### config.mk
export PLATFORM = asap7
export DESIGN_NAME = sdram_read
export DESIGN_NICKNAME = d
export VERILOG_FILES = /design/src/rtl/sdram_pkg.sv /design/src/rtl/sdram_read.sv
export SDC_FILE = /design/constraint.sdc
export NUM_CORES = 1
export LEC_CHECK = 0
export ABC_AREA = 0
export BUFFER_PORTS_ARGS = -buffer_cell BUFx2_ASAP7_75t_R
export CORE_MARGIN = 1
export CORE_UTILIZATION = 50
export CORNER = BC
export DETAILED_ROUTE_END_ITERATION = 8
export HOLD_SLACK_MARGIN = 6.0
export PLACE_DENSITY_LB_ADDON = 0.25
export SLEW_MARGIN = 10
export SYNTH_ARGS = -nofsm -noshare
export SYNTH_HDL_FRONTEND = slang
export SYNTH_SLANG_ARGS = --single-unit
### constraint.sdc
# times in ps, capacitances in fF
create_clock -name sys_clk -period 229 [get_ports sys_clk]
set_input_delay 22.9 -clock sys_clk [delete_from_list [all_inputs] [get_ports sys_clk]]
set_output_delay 22.9 -clock sys_clk [all_outputs]
set_load 0.5 [all_outputs]
### src/rtl/sdram_pkg.sv
// Shared SDRAM controller definitions: command encodings,
// default timing, read-path state encoding and helpers.
package sdram_pkg;

  localparam logic [3:0] CMD_NOP    = 4'b0111;
  localparam logic [3:0] CMD_ACTIVE = 4'b0011;
  localparam logic [3:0] CMD_READ   = 4'b0101;
  localparam logic [3:0] CMD_BSTOP  = 4'b0110;
  localparam logic [3:0] CMD_PRE    = 4'b0010;

  localparam int TRCD_DEF = 2;
  localparam int TRP_DEF  = 2;
  localparam int CL_DEF   = 3;

  localparam logic [1:0]  BA_IDLE   = 2'b11;
  localparam logic [12:0] ADDR_IDLE = 13'h1fff;
  localparam logic [12:0] ADDR_A10  = 13'h0400;

  localparam logic [9:0] BURST_MIN = 10'd4;
  localparam logic [9:0] BURST_MAX = 10'd512;

  typedef enum logic [8:0] {
    RD_IDLE   = 9'b000000001,
    RD_ACTIVE = 9'b000000010,
    RD_TRCD   = 9'b000000100,
    RD_READ   = 9'b000001000,
    RD_CL     = 9'b000010000,
    RD_DATA   = 9'b000100000,
    RD_PRE    = 9'b001000000,
    RD_TRP    = 9'b010000000,
    RD_END    = 9'b100000000
  } rd_state_e;

  function automatic logic [9:0] clamp_burst(
    input logic [9:0] len
  );
    if (len < BURST_MIN)      return BURST_MIN;
    else if (len > BURST_MAX) return BURST_MAX;
    else                      return len;
  endfunction

endpackage

### src/rtl/sdram_read.sv
// SDRAM read engine: ACTIVE, READ, burst capture,
// BURST_STOP and PRECHARGE for one full-page burst.
module sdram_read
  import sdram_pkg::*;
#(
  parameter int TRCD_CLK = TRCD_DEF,
  parameter int TRP_CLK  = TRP_DEF,
  parameter int CAS_LAT  = CL_DEF
) (
  input  logic        sys_clk,
  input  logic        sys_rst_n,
  input  logic        init_end,
  input  logic        rd_en,
  input  logic [23:0] rd_addr_in,
  input  logic [9:0]  rd_burst_len,
  input  logic [15:0] rd_data_in,
  output logic        rd_end,
  output logic [3:0]  rd_cmd,
  output logic [1:0]  rd_ba,
  output logic [12:0] rd_addr,
  output logic        rd_ack,
  output logic [15:0] rd_sdram_data
);

  localparam logic [9:0] TRCD_LAST = 10'(TRCD_CLK - 1);
  localparam logic [9:0] CL_LAST   = 10'(CAS_LAT - 2);
  localparam logic [9:0] TRP_LAST  = 10'(TRP_CLK - 1);
  localparam logic [9:0] CL_W      = 10'(CAS_LAT);

  rd_state_e   r_state;
  rd_state_e   w_next;
  logic [9:0]  r_cnt;
  logic [1:0]  r_ba;
  logic [12:0] r_row;
  logic [8:0]  r_col;
  logic [9:0]  r_len;
  logic        r_ack;
  logic [15:0] r_data;

  logic [3:0]  w_cmd;
  logic [1:0]  w_ba;
  logic [12:0] w_addr;
  logic        w_end;
  logic        w_grant;
  logic [9:0]  w_stop_cnt;
  logic [9:0]  w_last_cnt;

  assign w_grant    = init_end & rd_en;
  assign w_stop_cnt = r_len - CL_W;
  assign w_last_cnt = r_len - 10'd1;

  always_ff @(posedge sys_clk or negedge sys_rst_n) begin
    if (!sys_rst_n) begin
      r_state <= RD_IDLE;
      r_cnt   <= '0;
    end else begin
      r_state <= w_next;
      r_cnt   <= (w_next != r_state) ? '0 : r_cnt + 10'd1;
    end
  end

  // Request fields are frozen at grant for the whole burst.
  always_ff @(posedge sys_clk or negedge sys_rst_n) begin
    if (!sys_rst_n) begin
      r_ba  <= '0;
      r_row <= '0;
      r_col <= '0;
      r_len <= BURST_MIN;
    end else if (r_state == RD_IDLE && w_grant) begin
      r_ba  <= rd_addr_in[23:22];
      r_row <= rd_addr_in[21:9];
      r_col <= rd_addr_in[8:0];
      r_len <= clamp_burst(rd_burst_len);
    end
  end

  always_ff @(posedge sys_clk or negedge sys_rst_n) begin
    if (!sys_rst_n) begin
      r_ack  <= 1'b0;
      r_data <= '0;
    end else begin
      r_ack  <= (r_state == RD_DATA);
      r_data <= rd_data_in;
    end
  end

  always_comb begin
    w_next = r_state;
    w_cmd  = CMD_NOP;
    w_ba   = BA_IDLE;
    w_addr = ADDR_IDLE;
    w_end  = 1'b0;
    unique case (r_state)
      RD_IDLE: begin
        if (w_grant) w_next = RD_ACTIVE;
      end
      RD_ACTIVE: begin
        w_cmd  = CMD_ACTIVE;
        w_ba   = r_ba;
        w_addr = r_row;
        w_next = RD_TRCD;
      end
      RD_TRCD: begin
        if (r_cnt == TRCD_LAST) w_next = RD_READ;
      end
      RD_READ: begin
        w_cmd  = CMD_READ;
        w_ba   = r_ba;
        w_addr = {4'b0000, r_col};
        w_next = RD_CL;
      end
      RD_CL: begin
        if (r_cnt == CL_LAST) w_next = RD_DATA;
      end
      RD_DATA: begin
        if (r_cnt == w_stop_cnt) w_cmd = CMD_BSTOP;
        if (r_cnt == w_last_cnt) w_next = RD_PRE;
      end
      RD_PRE: begin
        w_cmd  = CMD_PRE;
        w_ba   = r_ba;
        w_addr = ADDR_A10;
        w_next = RD_TRP;
      end
      RD_TRP: begin
        if (r_cnt == TRP_LAST) w_next = RD_END;
      end
      RD_END: begin
        w_end  = 1'b1;
        w_next = RD_IDLE;
      end
      default: w_next = RD_IDLE;
    endcase
  end

  assign rd_cmd        = w_cmd;
  assign rd_ba         = w_ba;
  assign rd_addr       = w_addr;
  assign rd_end        = w_end;
  assign rd_ack        = r_ack;
  assign rd_sdram_data = r_data;

endmodule

==> impl_metrics.env, run 1 <==
export IMPL_power_density_nw_per_um2=30980
export IMPL_area_delta_synth_final_pct=60.70
export IMPL_num_nets_final=807
export IMPL_clockPowerShare=0.105
export IMPL_min_path_type="in -> reg"
export IMPL_grt_pass1_vias=5088
export IMPL_power_leakage_uw=0.05269
export IMPL_setup_slack_ps=-53.09
export IMPL_worst_pin_slew_ps=96.54
export IMPL_fill_cells=288
export IMPL_final_cells=834
export IMPL_drive_above_1_share=0.5937
export IMPL_fp_dieH_um=12.55
export IMPL_ant_nets=0
export IMPL_routedWlPerCell_um=2.613
export IMPL_cp_slowest_cell="DFFASRHQNx1"
export IMPL_critical_path_buf_inv_count=1
export IMPL_vias_per_cell=7.144
export IMPL_dpl_worst_slack_ps=-7.159
export IMPL_vias=5958
export IMPL_rsz0062_at_grt="true"
export IMPL_cts_max_level=3
export IMPL_slowest_delay_ps=56
export IMPL_layout_commonest_cell="BUFx2"
export IMPL_grt_pass1_wl_um=2688
export IMPL_hpwl_um=862.4
export IMPL_power_frac_comb=0.630
export IMPL_placed_cell_area_sq_um=70.36
export IMPL_required_ps=206
export IMPL_status="finished, violations left"
export IMPL_clk_latency_ps=51
export IMPL_portBuffers=89
export IMPL_gp_congestion=0.5757
export IMPL_hold_viol=0
export IMPL_max_cap_viol_count=0
export IMPL_die_width_um=12.55
export IMPL_start_util=0.5178
export IMPL_syn_area_sq_um=55.65
export IMPL_core_rowCount=38
export IMPL_crit_type="reg -> out"
export IMPL_fin_worst_skew_ps=4.928
export IMPL_power_frac_seq=0.265
export IMPL_fin_crit_ps=282.1
export IMPL_ios=91
export IMPL_setup_violations=65
export IMPL_synth_flop_cell="DFFASRHQNx1"
export IMPL_crit_fanout=6
export IMPL_grt_overflow=0
export IMPL_gr_usage_m2=0.2746
export IMPL_synthArstFlopShare=1.000
export IMPL_path_cells="OA211x2 -> NAND2x1 -> XNOR2x2 -> OR3x1 -> OR4x1 -> AND2x2 -> BUFx3"
export IMPL_violations="setup timing"
export IMPL_die_area_sq_um=157.5
export IMPL_drtIter0Drc=188
export IMPL_internal_power_uw=1599
export IMPL_switching_share=0.4229
export IMPL_synth_cell_types=36
export IMPL_track_usage=0.1331
export IMPL_use_m4=0.04857
export IMPL_ys_seq_area_frac=0.4768
export IMPL_ff_latch_area_sq_um=26.54
export IMPL_path_delay_family="simple AND/OR/NAND/NOR gates"
export IMPL_grt_busiest_layer="M3"
export IMPL_synth_cells=375
export IMPL_yosysTopAreaCellShare=0.4768
export IMPL_dr_pass1_iters=4
export IMPL_cts_max_path_buffers=2
export IMPL_cp_arrival_ps=259
export IMPL_final_cell_mix="BUFx2, BUFx3, DFFASRHQNx1, TIEHIx1, INVx1"
export IMPL_multi_input_area_sq_um=27.21
export IMPL_syn_avg_cell_area_sq_um=0.1484
export IMPL_placed_cells=634
export IMPL_diodes=0
export IMPL_clock_sinks=70
export IMPL_wl_um=2179
export IMPL_ys_top_cells_by_area="DFFASRHQNx1, INVx1, XOR2x2, NOR2x1, AO21x1"
export IMPL_switchingPower_uw=1172
export IMPL_yosysWarnings=1
export IMPL_period_share=1.232
export IMPL_max_slew_margin=0.6983
export IMPL_fmax_mhz=3545
export IMPL_path_clk_slew_ps=34
export IMPL_vdd_drop_max_uv=11210
export IMPL_root_buffer="BUFx2"
export IMPL_cts_tree="done"
export IMPL_coreArea_sq_um=107.5
export IMPL_cts_made_buffers=9
export IMPL_grt_start_max_net_pins=27
export IMPL_grt_use_m3=0.2780
export IMPL_finalMaxSlewViolations=0
export IMPL_ys_ff_latch=70
export IMPL_crit_path_start_kind="register"
export IMPL_worstSetupEndpointType="primary output"
export IMPL_synth_area_leader_cell="DFFASRHQNx1"
export IMPL_whs_ps=7.166
export IMPL_drcViolationCount=0
export IMPL_design_area_sq_um=89.43
export IMPL_power_total_uw=2771
final cells by class:
| type | count | area share |
|---|---|---|
| repair buffers | 317 | 0.2892 |
| clock inverters | 7 | 0.01206 |
| tie cells | 71 | 0.03472 |
| clock buffers | 9 | 0.007336 |
| multi-input cells | 222 | 0.3042 |
| well taps | 76 | 0.02478 |
| inverters | 62 | 0.03097 |
| flip-flops and latches | 70 | 0.2967 |
synthesized netlist by cell type (2+ instances only):
master       instances
DFFASRHQNx1         70
INVx1               62
NOR2x1              23
AO21x1              20
NAND2x1             19
AND3x1              17
XOR2x2              16
AND2x2              14
AO21x2              14
OA21x2              13
BUFx2               12
AND5x1              10
XNOR2x2             10
AND4x1               9
AO221x1              9
OAI21x1              9
OR4x1                7
OR3x1                6
BUFx3                4
BUFx6f               4
AND5x2               3
NAND3x1              3
OA211x2              3
OR2x2                3
OR5x1                3
AOI21x1              2
stage by stage:
| stage | setup TNS, ps | utilization |
|---|---|---|
| 3_3_place_gp | -21.54 | 0.6546 |
| 6_report | -1954 | 0.8321 |
| 2_1_floorplan | -102.2 | - |
| 4_1_cts | -1165 | 0.8048 |
| 3_5_place_dp | -58.62 | 0.6546 |
| 5_1_grt | -2207 | 0.8321 |
worst register-to-register path: stages (launching register included):
cell	delay [ps]
DFFASRHQNx1	57
AND5x2	36
AND5x2	37
BUFx3	16
OR3x2	15
OA211x2	34
BUFx6f	21
AND3x1	21
AO21x1	15
sequential cells by signal, indices dropped and copies added, names as in the netlist:
register and flops:
r_ba 2, r_row 13, r_state 9, rd_sdram_data 16, rd_ack 1, r_col 9
r_cnt 10, r_len 10
metal layers:
layer	share of wire	wire length [um]
M5	0.055	119
M6	0.00092	2
M2	0.26	562
M3	0.50	1090
M4	0.19	404
M7	0	0
kinds of logic (layout without fill, tap and decap cells):
family,Yosys count,after routing,synth area share
buf+inv,84,395,0.08803
flops,70,70,0.4768
other cells,2,71,0.001572
xor+xnor,26,26,0.07493
compound gates,74,75,0.1441
simple gates,119,121,0.2146
power groups by stage:
stage,registers [uW],logic (uW),clock network [uW]
6_report,734,1740,292
3_5_place_dp,705,1190,0
4_1_cts,693,1520,273
3_3_place_gp,703,1170,0
5_1_grt,736,1780,301
2_1_floorplan,682,1020,0
path summary, 6_finish.rpt:
| path | start | endpoint | slack (ps) | cells past startpoint |
|---|---|---|---|---|
| worst max-delay path | r_len[3] | rd_cmd[0] | -53 | 7 |
| worst min-delay path | rd_addr_in[2] | r_col[2] | 7 | 4 |
| worst max register to register | r_state[8] | r_len[3] | -38 | 8 |
| worst min register to register | r_row[9] | r_row[9] | 55 | 2 |
| max in group asynchronous | sys_rst_n | r_ba[1] | 146 | 6 |
| min in group asynchronous | sys_rst_n | r_state[0] | 16 | 5 |
timing repair:
action / in CTS / in global routing
setup endpoints to repair: 57 / 65
gates cloned: 7 / 1
pin swaps: 32 / 27
endpoints found under the hold margin: 79 / 11
setup buffers: 26 / 15
hold buffers: 131 / 11
gates resized for setup: 60 / 29
Power figures use the tool's default switching activity.
==> inputs of run 2 (changes only) <==
--- a/config.mk
+++ b/config.mk
@@ -7,10 +7,12 @@
 export LEC_CHECK = 0
 export ABC_AREA = 0
 export BUFFER_PORTS_ARGS = -buffer_cell BUFx2_ASAP7_75t_R
+export CAP_MARGIN = 25
 export CORE_MARGIN = 1
 export CORE_UTILIZATION = 50
 export CORNER = BC
 export DETAILED_ROUTE_END_ITERATION = 8
+export GPL_ROUTABILITY_DRIVEN = 0
 export HOLD_SLACK_MARGIN = 6.0
 export PLACE_DENSITY_LB_ADDON = 0.25
 export SLEW_MARGIN = 10
==> constraint.sdc (replaced) <==
# times in ps, capacitances in fF
create_clock -name sys_clk -period 230 [get_ports sys_clk]
set_input_delay 23 -clock sys_clk [delete_from_list [all_inputs] [get_ports sys_clk]]
set_output_delay 23 -clock sys_clk [all_outputs]
set_load 0.5 [all_outputs]
==> impl_metrics.env, run 2 (same netlist as run 1, synthesis figures left out) <==
export IMPL_cp_arrival_ps=256
export IMPL_coreArea_sq_um=107.5
export IMPL_vias=5573
export IMPL_layout_commonest_cell="BUFx2"
export IMPL_required_ps=207
export IMPL_whs_ps=7.953
export IMPL_power_frac_comb=0.606
export IMPL_dr_pass1_iters=4
export IMPL_core_rowCount=38
export IMPL_reg2reg_slack_ps=-39
export IMPL_violations="setup timing"
export IMPL_switching_share=0.4105
export IMPL_power_density_nw_per_um2=29730
export IMPL_design_area_sq_um=86.27
export IMPL_die_width_um=12.55
export IMPL_ant_nets=0
export IMPL_fmax_mhz=3581
export IMPL_fin_worst_skew_ps=4.899
export IMPL_crit_path_start_kind="register"
export IMPL_internal_power_uw=1512
export IMPL_wl_um=1908
export IMPL_slowest_delay_ps=55
export IMPL_min_path_type="in -> reg"
export IMPL_drive_above_1_share=0.5695
export IMPL_clock_sinks=70
export IMPL_diodes=0
export IMPL_die_area_sq_um=157.5
export IMPL_vias_per_cell=6.880
export IMPL_cts_max_level=3
export IMPL_cts_max_path_buffers=2
export IMPL_worstHoldEndpoint="r_col[0]"
export IMPL_grt_pass1_wl_um=2546
export IMPL_min_from="rd_addr_in[0]"
export IMPL_num_nets_final=783
export IMPL_path_cells="OA211x2 -> NAND2x1 -> XNOR2x2 -> OR3x1 -> OR4x1 -> AND2x2 -> BUFx3"
export IMPL_power_leakage_uw=0.05000
export IMPL_path_delay_family="simple AND/OR/NAND/NOR gates"
export IMPL_root_buffer="BUFx2"
export IMPL_hold_viol=0
export IMPL_crit_type="reg -> out"
export IMPL_wl_m4_um=319
export IMPL_status="finished, violations left"
export IMPL_drtIter0Drc=153
export IMPL_critical_path_buf_inv_count=1
export IMPL_power_frac_seq=0.278
export IMPL_fp_dieH_um=12.55
export IMPL_grt_pass1_vias=4992
export IMPL_ios=91
export IMPL_setup_slack_ps=-49.24
export IMPL_path_clk_slew_ps=32
export IMPL_cts_tree="done"
export IMPL_max_slew_margin=0.5974
export IMPL_worstSetupEndpointType="primary output"
export IMPL_rsz0062_at_grt="true"
export IMPL_reg2reg_depth=11
export IMPL_holdPathStages=4
export IMPL_final_cell_mix="BUFx2, DFFASRHQNx1, TIEHIx1"
export IMPL_finalMaxSlewViolations=0
export IMPL_fill_cells=351
export IMPL_track_usage=0.1248
export IMPL_r2r_end="r_col[5]"
export IMPL_routedWlPerCell_um=2.356
export IMPL_clockPowerShare=0.117
export IMPL_wl_m2_um=521
export IMPL_area_delta_synth_final_pct=55.02
export IMPL_largest_reg_flops=16
export IMPL_worst_pin_slew_ps=128.8
export IMPL_crit_fanout=6
export IMPL_cts_made_buffers=9
export IMPL_placed_cell_area_sq_um=70.04
export IMPL_drcViolationCount=0
export IMPL_vdd_drop_max_uv=12780
export IMPL_max_cap_viol_count=0
export IMPL_setup_violations=64
export IMPL_hpwl_um=852
export IMPL_fin_crit_ps=279.2
export IMPL_start_util=0.5178
export IMPL_cp_slowest_cell="DFFASRHQNx1"
export IMPL_clk_latency_ps=51
export IMPL_reg2reg_from="r_state[1]"
export IMPL_portBuffers=89
export IMPL_period_share=1.214
export IMPL_grt_overflow=0
export IMPL_wl_m3_um=990
export IMPL_switchingPower_uw=1053
export IMPL_grt_start_max_net_pins=36
-- run 2: cell types whose count changed in the layout (fill, tap and decap cells not counted), moves of 2 or more --
cell,delta
OR2x6,-2
NAND2x1,+8
NAND2x2,-8
INVx4,+2
NOR2x1,+2
BUFx3,-16
OR2x2,+2
NOR2x2,-2
BUFx2,-6
CKINVDCx5p33,-2
-- run 2: through the flow --
| stage | power, uW | worst slack, ps | utilization | setup TNS [ps] | std cells |
|---|---|---|---|---|---|
| CTS | 2317 | -45.19 | 0.7758 | -1232 | 794 |
| detailed placement | 1873 | -5.542 | 0.6517 | -27.70 | 631 |
| global placement | 1858 | -3.359 | 0.6517 | -16.51 | 631 |
| floorplan | 1693 | -5.675 | - | -80.20 | 444 |
| global route | 2607 | -56.19 | 0.8026 | -2103 | 810 |
| finish | 2564 | -49.24 | 0.8026 | -1894 | 810 |
-- run 2: how the worst max path moves through the flow --
stage                           from   endpoint  depth (start not counted)
after global routing        r_len[3]  rd_cmd[0]                          7
after CTS                   r_len[2]  rd_cmd[0]                          7
after global placement      r_len[2]  rd_cmd[0]                          7
after floorplan           r_state[3]   r_len[7]                          8
after detailed placement    r_len[2]  rd_cmd[0]                          7
final                       r_len[3]  rd_cmd[0]                          7
-- run 2: worst register-to-register path: stages, from the launching register on --
cell and delay [ps]:
DFFASRHQNx1 54, BUFx3 20, BUFx6f 15, BUFx6f 13
BUFx6f 11, BUFx6f 11, AND5x2 16, OR4x1 29
OA211x2 38, BUFx6f 26, NOR2x1 11, AO21x2 14
-- run 2: metal layers --
metal  vias up  GRT usage  share of wire
M7           -          0              0
M6           0          0              0
M5           0    0.03812          0.040
M4          92    0.03965           0.17
M3         733     0.2633           0.52
M2        2859     0.2676           0.27
M1        1889          -              -
-- run 2: final cells by class --
type | instances | area, sq um | share of cell area
clock buffer | 10 | 0.8894 | 0.01031
multi-input combinational | 221 | 26.29 | 0.3047
tap | 76 | 2.216 | 0.02569
tie | 71 | 3.106 | 0.03600
sequential | 70 | 26.54 | 0.3076
inverter | 62 | 2.829 | 0.03279
clock inverter | 6 | 0.5249 | 0.006084
timing repair buffer | 294 | 23.88 | 0.2768
-- run 2: power groups by stage --
stage	Sequential (uW)	Combinational, uW	Clock (uW)
floorplan	679	1010	0
global placement	699	1160	0
detailed placement	702	1170	0
CTS	680	1350	286
global route	717	1580	309
finish	712	1550	299
-- run 2: what timing repair did --
action | in CTS | in global routing
setup buffers | 13 | 7
resized for setup | 37 | 33
pin swaps | 24 | 14
endpoints found under the hold margin | 82 | 8
hold buffers | 128 | 8
setup endpoints to repair | 54 | 64
gates cloned | 6 | 1
==> inputs of run 3 (changes only) <==
--- a/config.mk
+++ b/config.mk
@@ -8,8 +8,10 @@
 export ABC_AREA = 0
 export BUFFER_PORTS_ARGS = -buffer_cell BUFx2_ASAP7_75t_R
 export CAP_MARGIN = 25
+export CELL_PAD_IN_SITES_DETAIL_PLACEMENT = 1
+export CELL_PAD_IN_SITES_GLOBAL_PLACEMENT = 2
 export CORE_MARGIN = 1
-export CORE_UTILIZATION = 50
+export CORE_UTILIZATION = 33
 export CORNER = BC
 export DETAILED_ROUTE_END_ITERATION = 8
 export GPL_ROUTABILITY_DRIVEN = 0
==> impl_metrics.env, run 3 (same netlist as run 1, synthesis figures left out) <==
export IMPL_status="finished, violations left"
export IMPL_violations="setup timing"
export IMPL_placed_cell_area_sq_um=71.73
export IMPL_fp_dieH_um=14.99
export IMPL_power_frac_comb=0.596
export IMPL_setup_slack_ps=-44.16
export IMPL_wl_m2_um=573
export IMPL_drive_above_1_share=0.5774
export IMPL_crit_type="reg -> out"
export IMPL_fin_crit_ps=274.2
export IMPL_layout_commonest_cell="BUFx2"
export IMPL_internal_power_uw=1608
export IMPL_required_ps=207
export IMPL_holdPathStages=4
export IMPL_cp_arrival_ps=251
export IMPL_hold_viol=0
export IMPL_dr_pass1_iters=3
export IMPL_worstSetupEndpointType="primary output"
export IMPL_cts_max_path_buffers=2
export IMPL_whs_ps=8.774
export IMPL_vdd_drop_max_uv=7137
export IMPL_power_leakage_uw=0.05177
export IMPL_largest_reg_flops=16
export IMPL_setup_violations=63
export IMPL_rsz0062_at_grt="true"
export IMPL_track_usage=0.08510
export IMPL_fmax_mhz=3648
export IMPL_hpwl_um=997.4
export IMPL_switching_share=0.3834
export IMPL_start_util=0.3384
export IMPL_ant_nets=0
export IMPL_worst_pin_slew_ps=75.14
export IMPL_core_rowCount=47
export IMPL_drcViolationCount=0
export IMPL_die_width_um=14.99
export IMPL_cts_max_level=3
export IMPL_reg2reg_slack_ps=-36
export IMPL_fin_worst_skew_ps=3.308
export IMPL_max_slew_margin=0.7652
export IMPL_reg2reg_depth=10
export IMPL_routedWlPerCell_um=1.822
export IMPL_wl_m3_um=801
export IMPL_switchingPower_uw=999.7
export IMPL_power_density_nw_per_um2=29600
export IMPL_diodes=0
export IMPL_cts_tree="done"
export IMPL_area_delta_synth_final_pct=58.29
export IMPL_finalMaxSlewViolations=0
export IMPL_grt_pass1_wl_um=2417
export IMPL_wl_um=1525
export IMPL_final_cell_mix="BUFx2, BUFx3, DFFASRHQNx1, TIEHIx1, INVx1"
export IMPL_clockPowerShare=0.133
export IMPL_period_share=1.192
export IMPL_vias_per_cell=5.821
export IMPL_crit_fanout=4
export IMPL_wl_m4_um=88
export IMPL_grt_start_max_net_pins=23
export IMPL_vias=4872
export IMPL_crit_path_start_kind="register"
export IMPL_die_area_sq_um=224.6
export IMPL_ios=91
export IMPL_path_clk_slew_ps=19
export IMPL_portBuffers=89
export IMPL_clk_latency_ps=48
export IMPL_max_cap_viol_count=0
export IMPL_coreArea_sq_um=164.5
export IMPL_root_buffer="BUFx4"
export IMPL_drtIter0Drc=123
export IMPL_power_frac_seq=0.271
export IMPL_cts_made_buffers=9
export IMPL_grt_overflow=0
export IMPL_num_nets_final=792
export IMPL_min_path_type="in -> reg"
export IMPL_clock_sinks=70
export IMPL_grt_pass1_vias=5038
export IMPL_tns_ps=-1524
export IMPL_design_area_sq_um=88.09
## run 3: through the flow
stage / util / setup WS, ps / cells / total power, uW
final: 0.5356 / -44.16 / 837 / 2608
after global routing: 0.5356 / -53.76 / 837 / 2699
after CTS: 0.5252 / -46.19 / 829 / 2498
after detailed placement: 0.4362 / -7.903 / 661 / 1927
after global placement: 0.4362 / -4.940 / 661 / 1914
after floorplan: - / -5.675 / 444 / 1693
## run 3: final cells by class
class / count / area [sq um]
Fill cell: 1198 / 76.37
Clock buffer: 11 / 1.327
Sequential cell: 70 / 26.54
Multi-Input combinational cell: 221 / 26.70
Tie cell: 71 / 3.106
Inverter: 62 / 2.785
Tap cell: 94 / 2.741
Timing Repair Buffer: 303 / 24.44
Clock inverter: 5 / 0.4666
## run 3: power by group through the flow
| stage | clock [uW] | sequential [uW] | combinational (uW) |
|---|---|---|---|
| after floorplan | 0 | 679 | 1010 |
| after global placement | 0 | 698 | 1220 |
| after detailed placement | 0 | 700 | 1230 |
| after CTS | 350 | 690 | 1460 |
| after global routing | 364 | 716 | 1620 |
| final | 346 | 707 | 1550 |
## run 3: routing by layer
metal  track usage  share of wire
M6               0              0
M7               0              0
M2          0.1748           0.38
M4         0.02272          0.058
M5         0.03036          0.041
M3          0.1846           0.53
## run 3: worst paths after layout
check	to	start
setup / recovery	rd_cmd[0]	r_len[2]
hold / removal	r_len[1]	rd_burst_len[1]
setup reg to reg	r_len[5]	r_state[1]
hold reg to reg	r_row[12]	r_row[12]
max in group asynchronous	r_len[5]	sys_rst_n
min in group asynchronous	r_len[2]	sys_rst_n
## run 3: what timing repair did
action,CTS,global route
hold buffers,127,3
setup buffers,19,4
resized for setup,50,19
setup endpoints to repair,52,65
pin swaps,28,10
cloned,6,2
hold endpoints to repair,77,3
## run 3: critical path, cell delays in order (launching register included)
cell and delay [ps]:
DFFASRHQNx1 52, BUFx3 19, XOR2x2 24, BUFx3 13
XNOR2x2 24, OR3x1 19, OR4x1 24, AND2x2 15
BUFx3 12
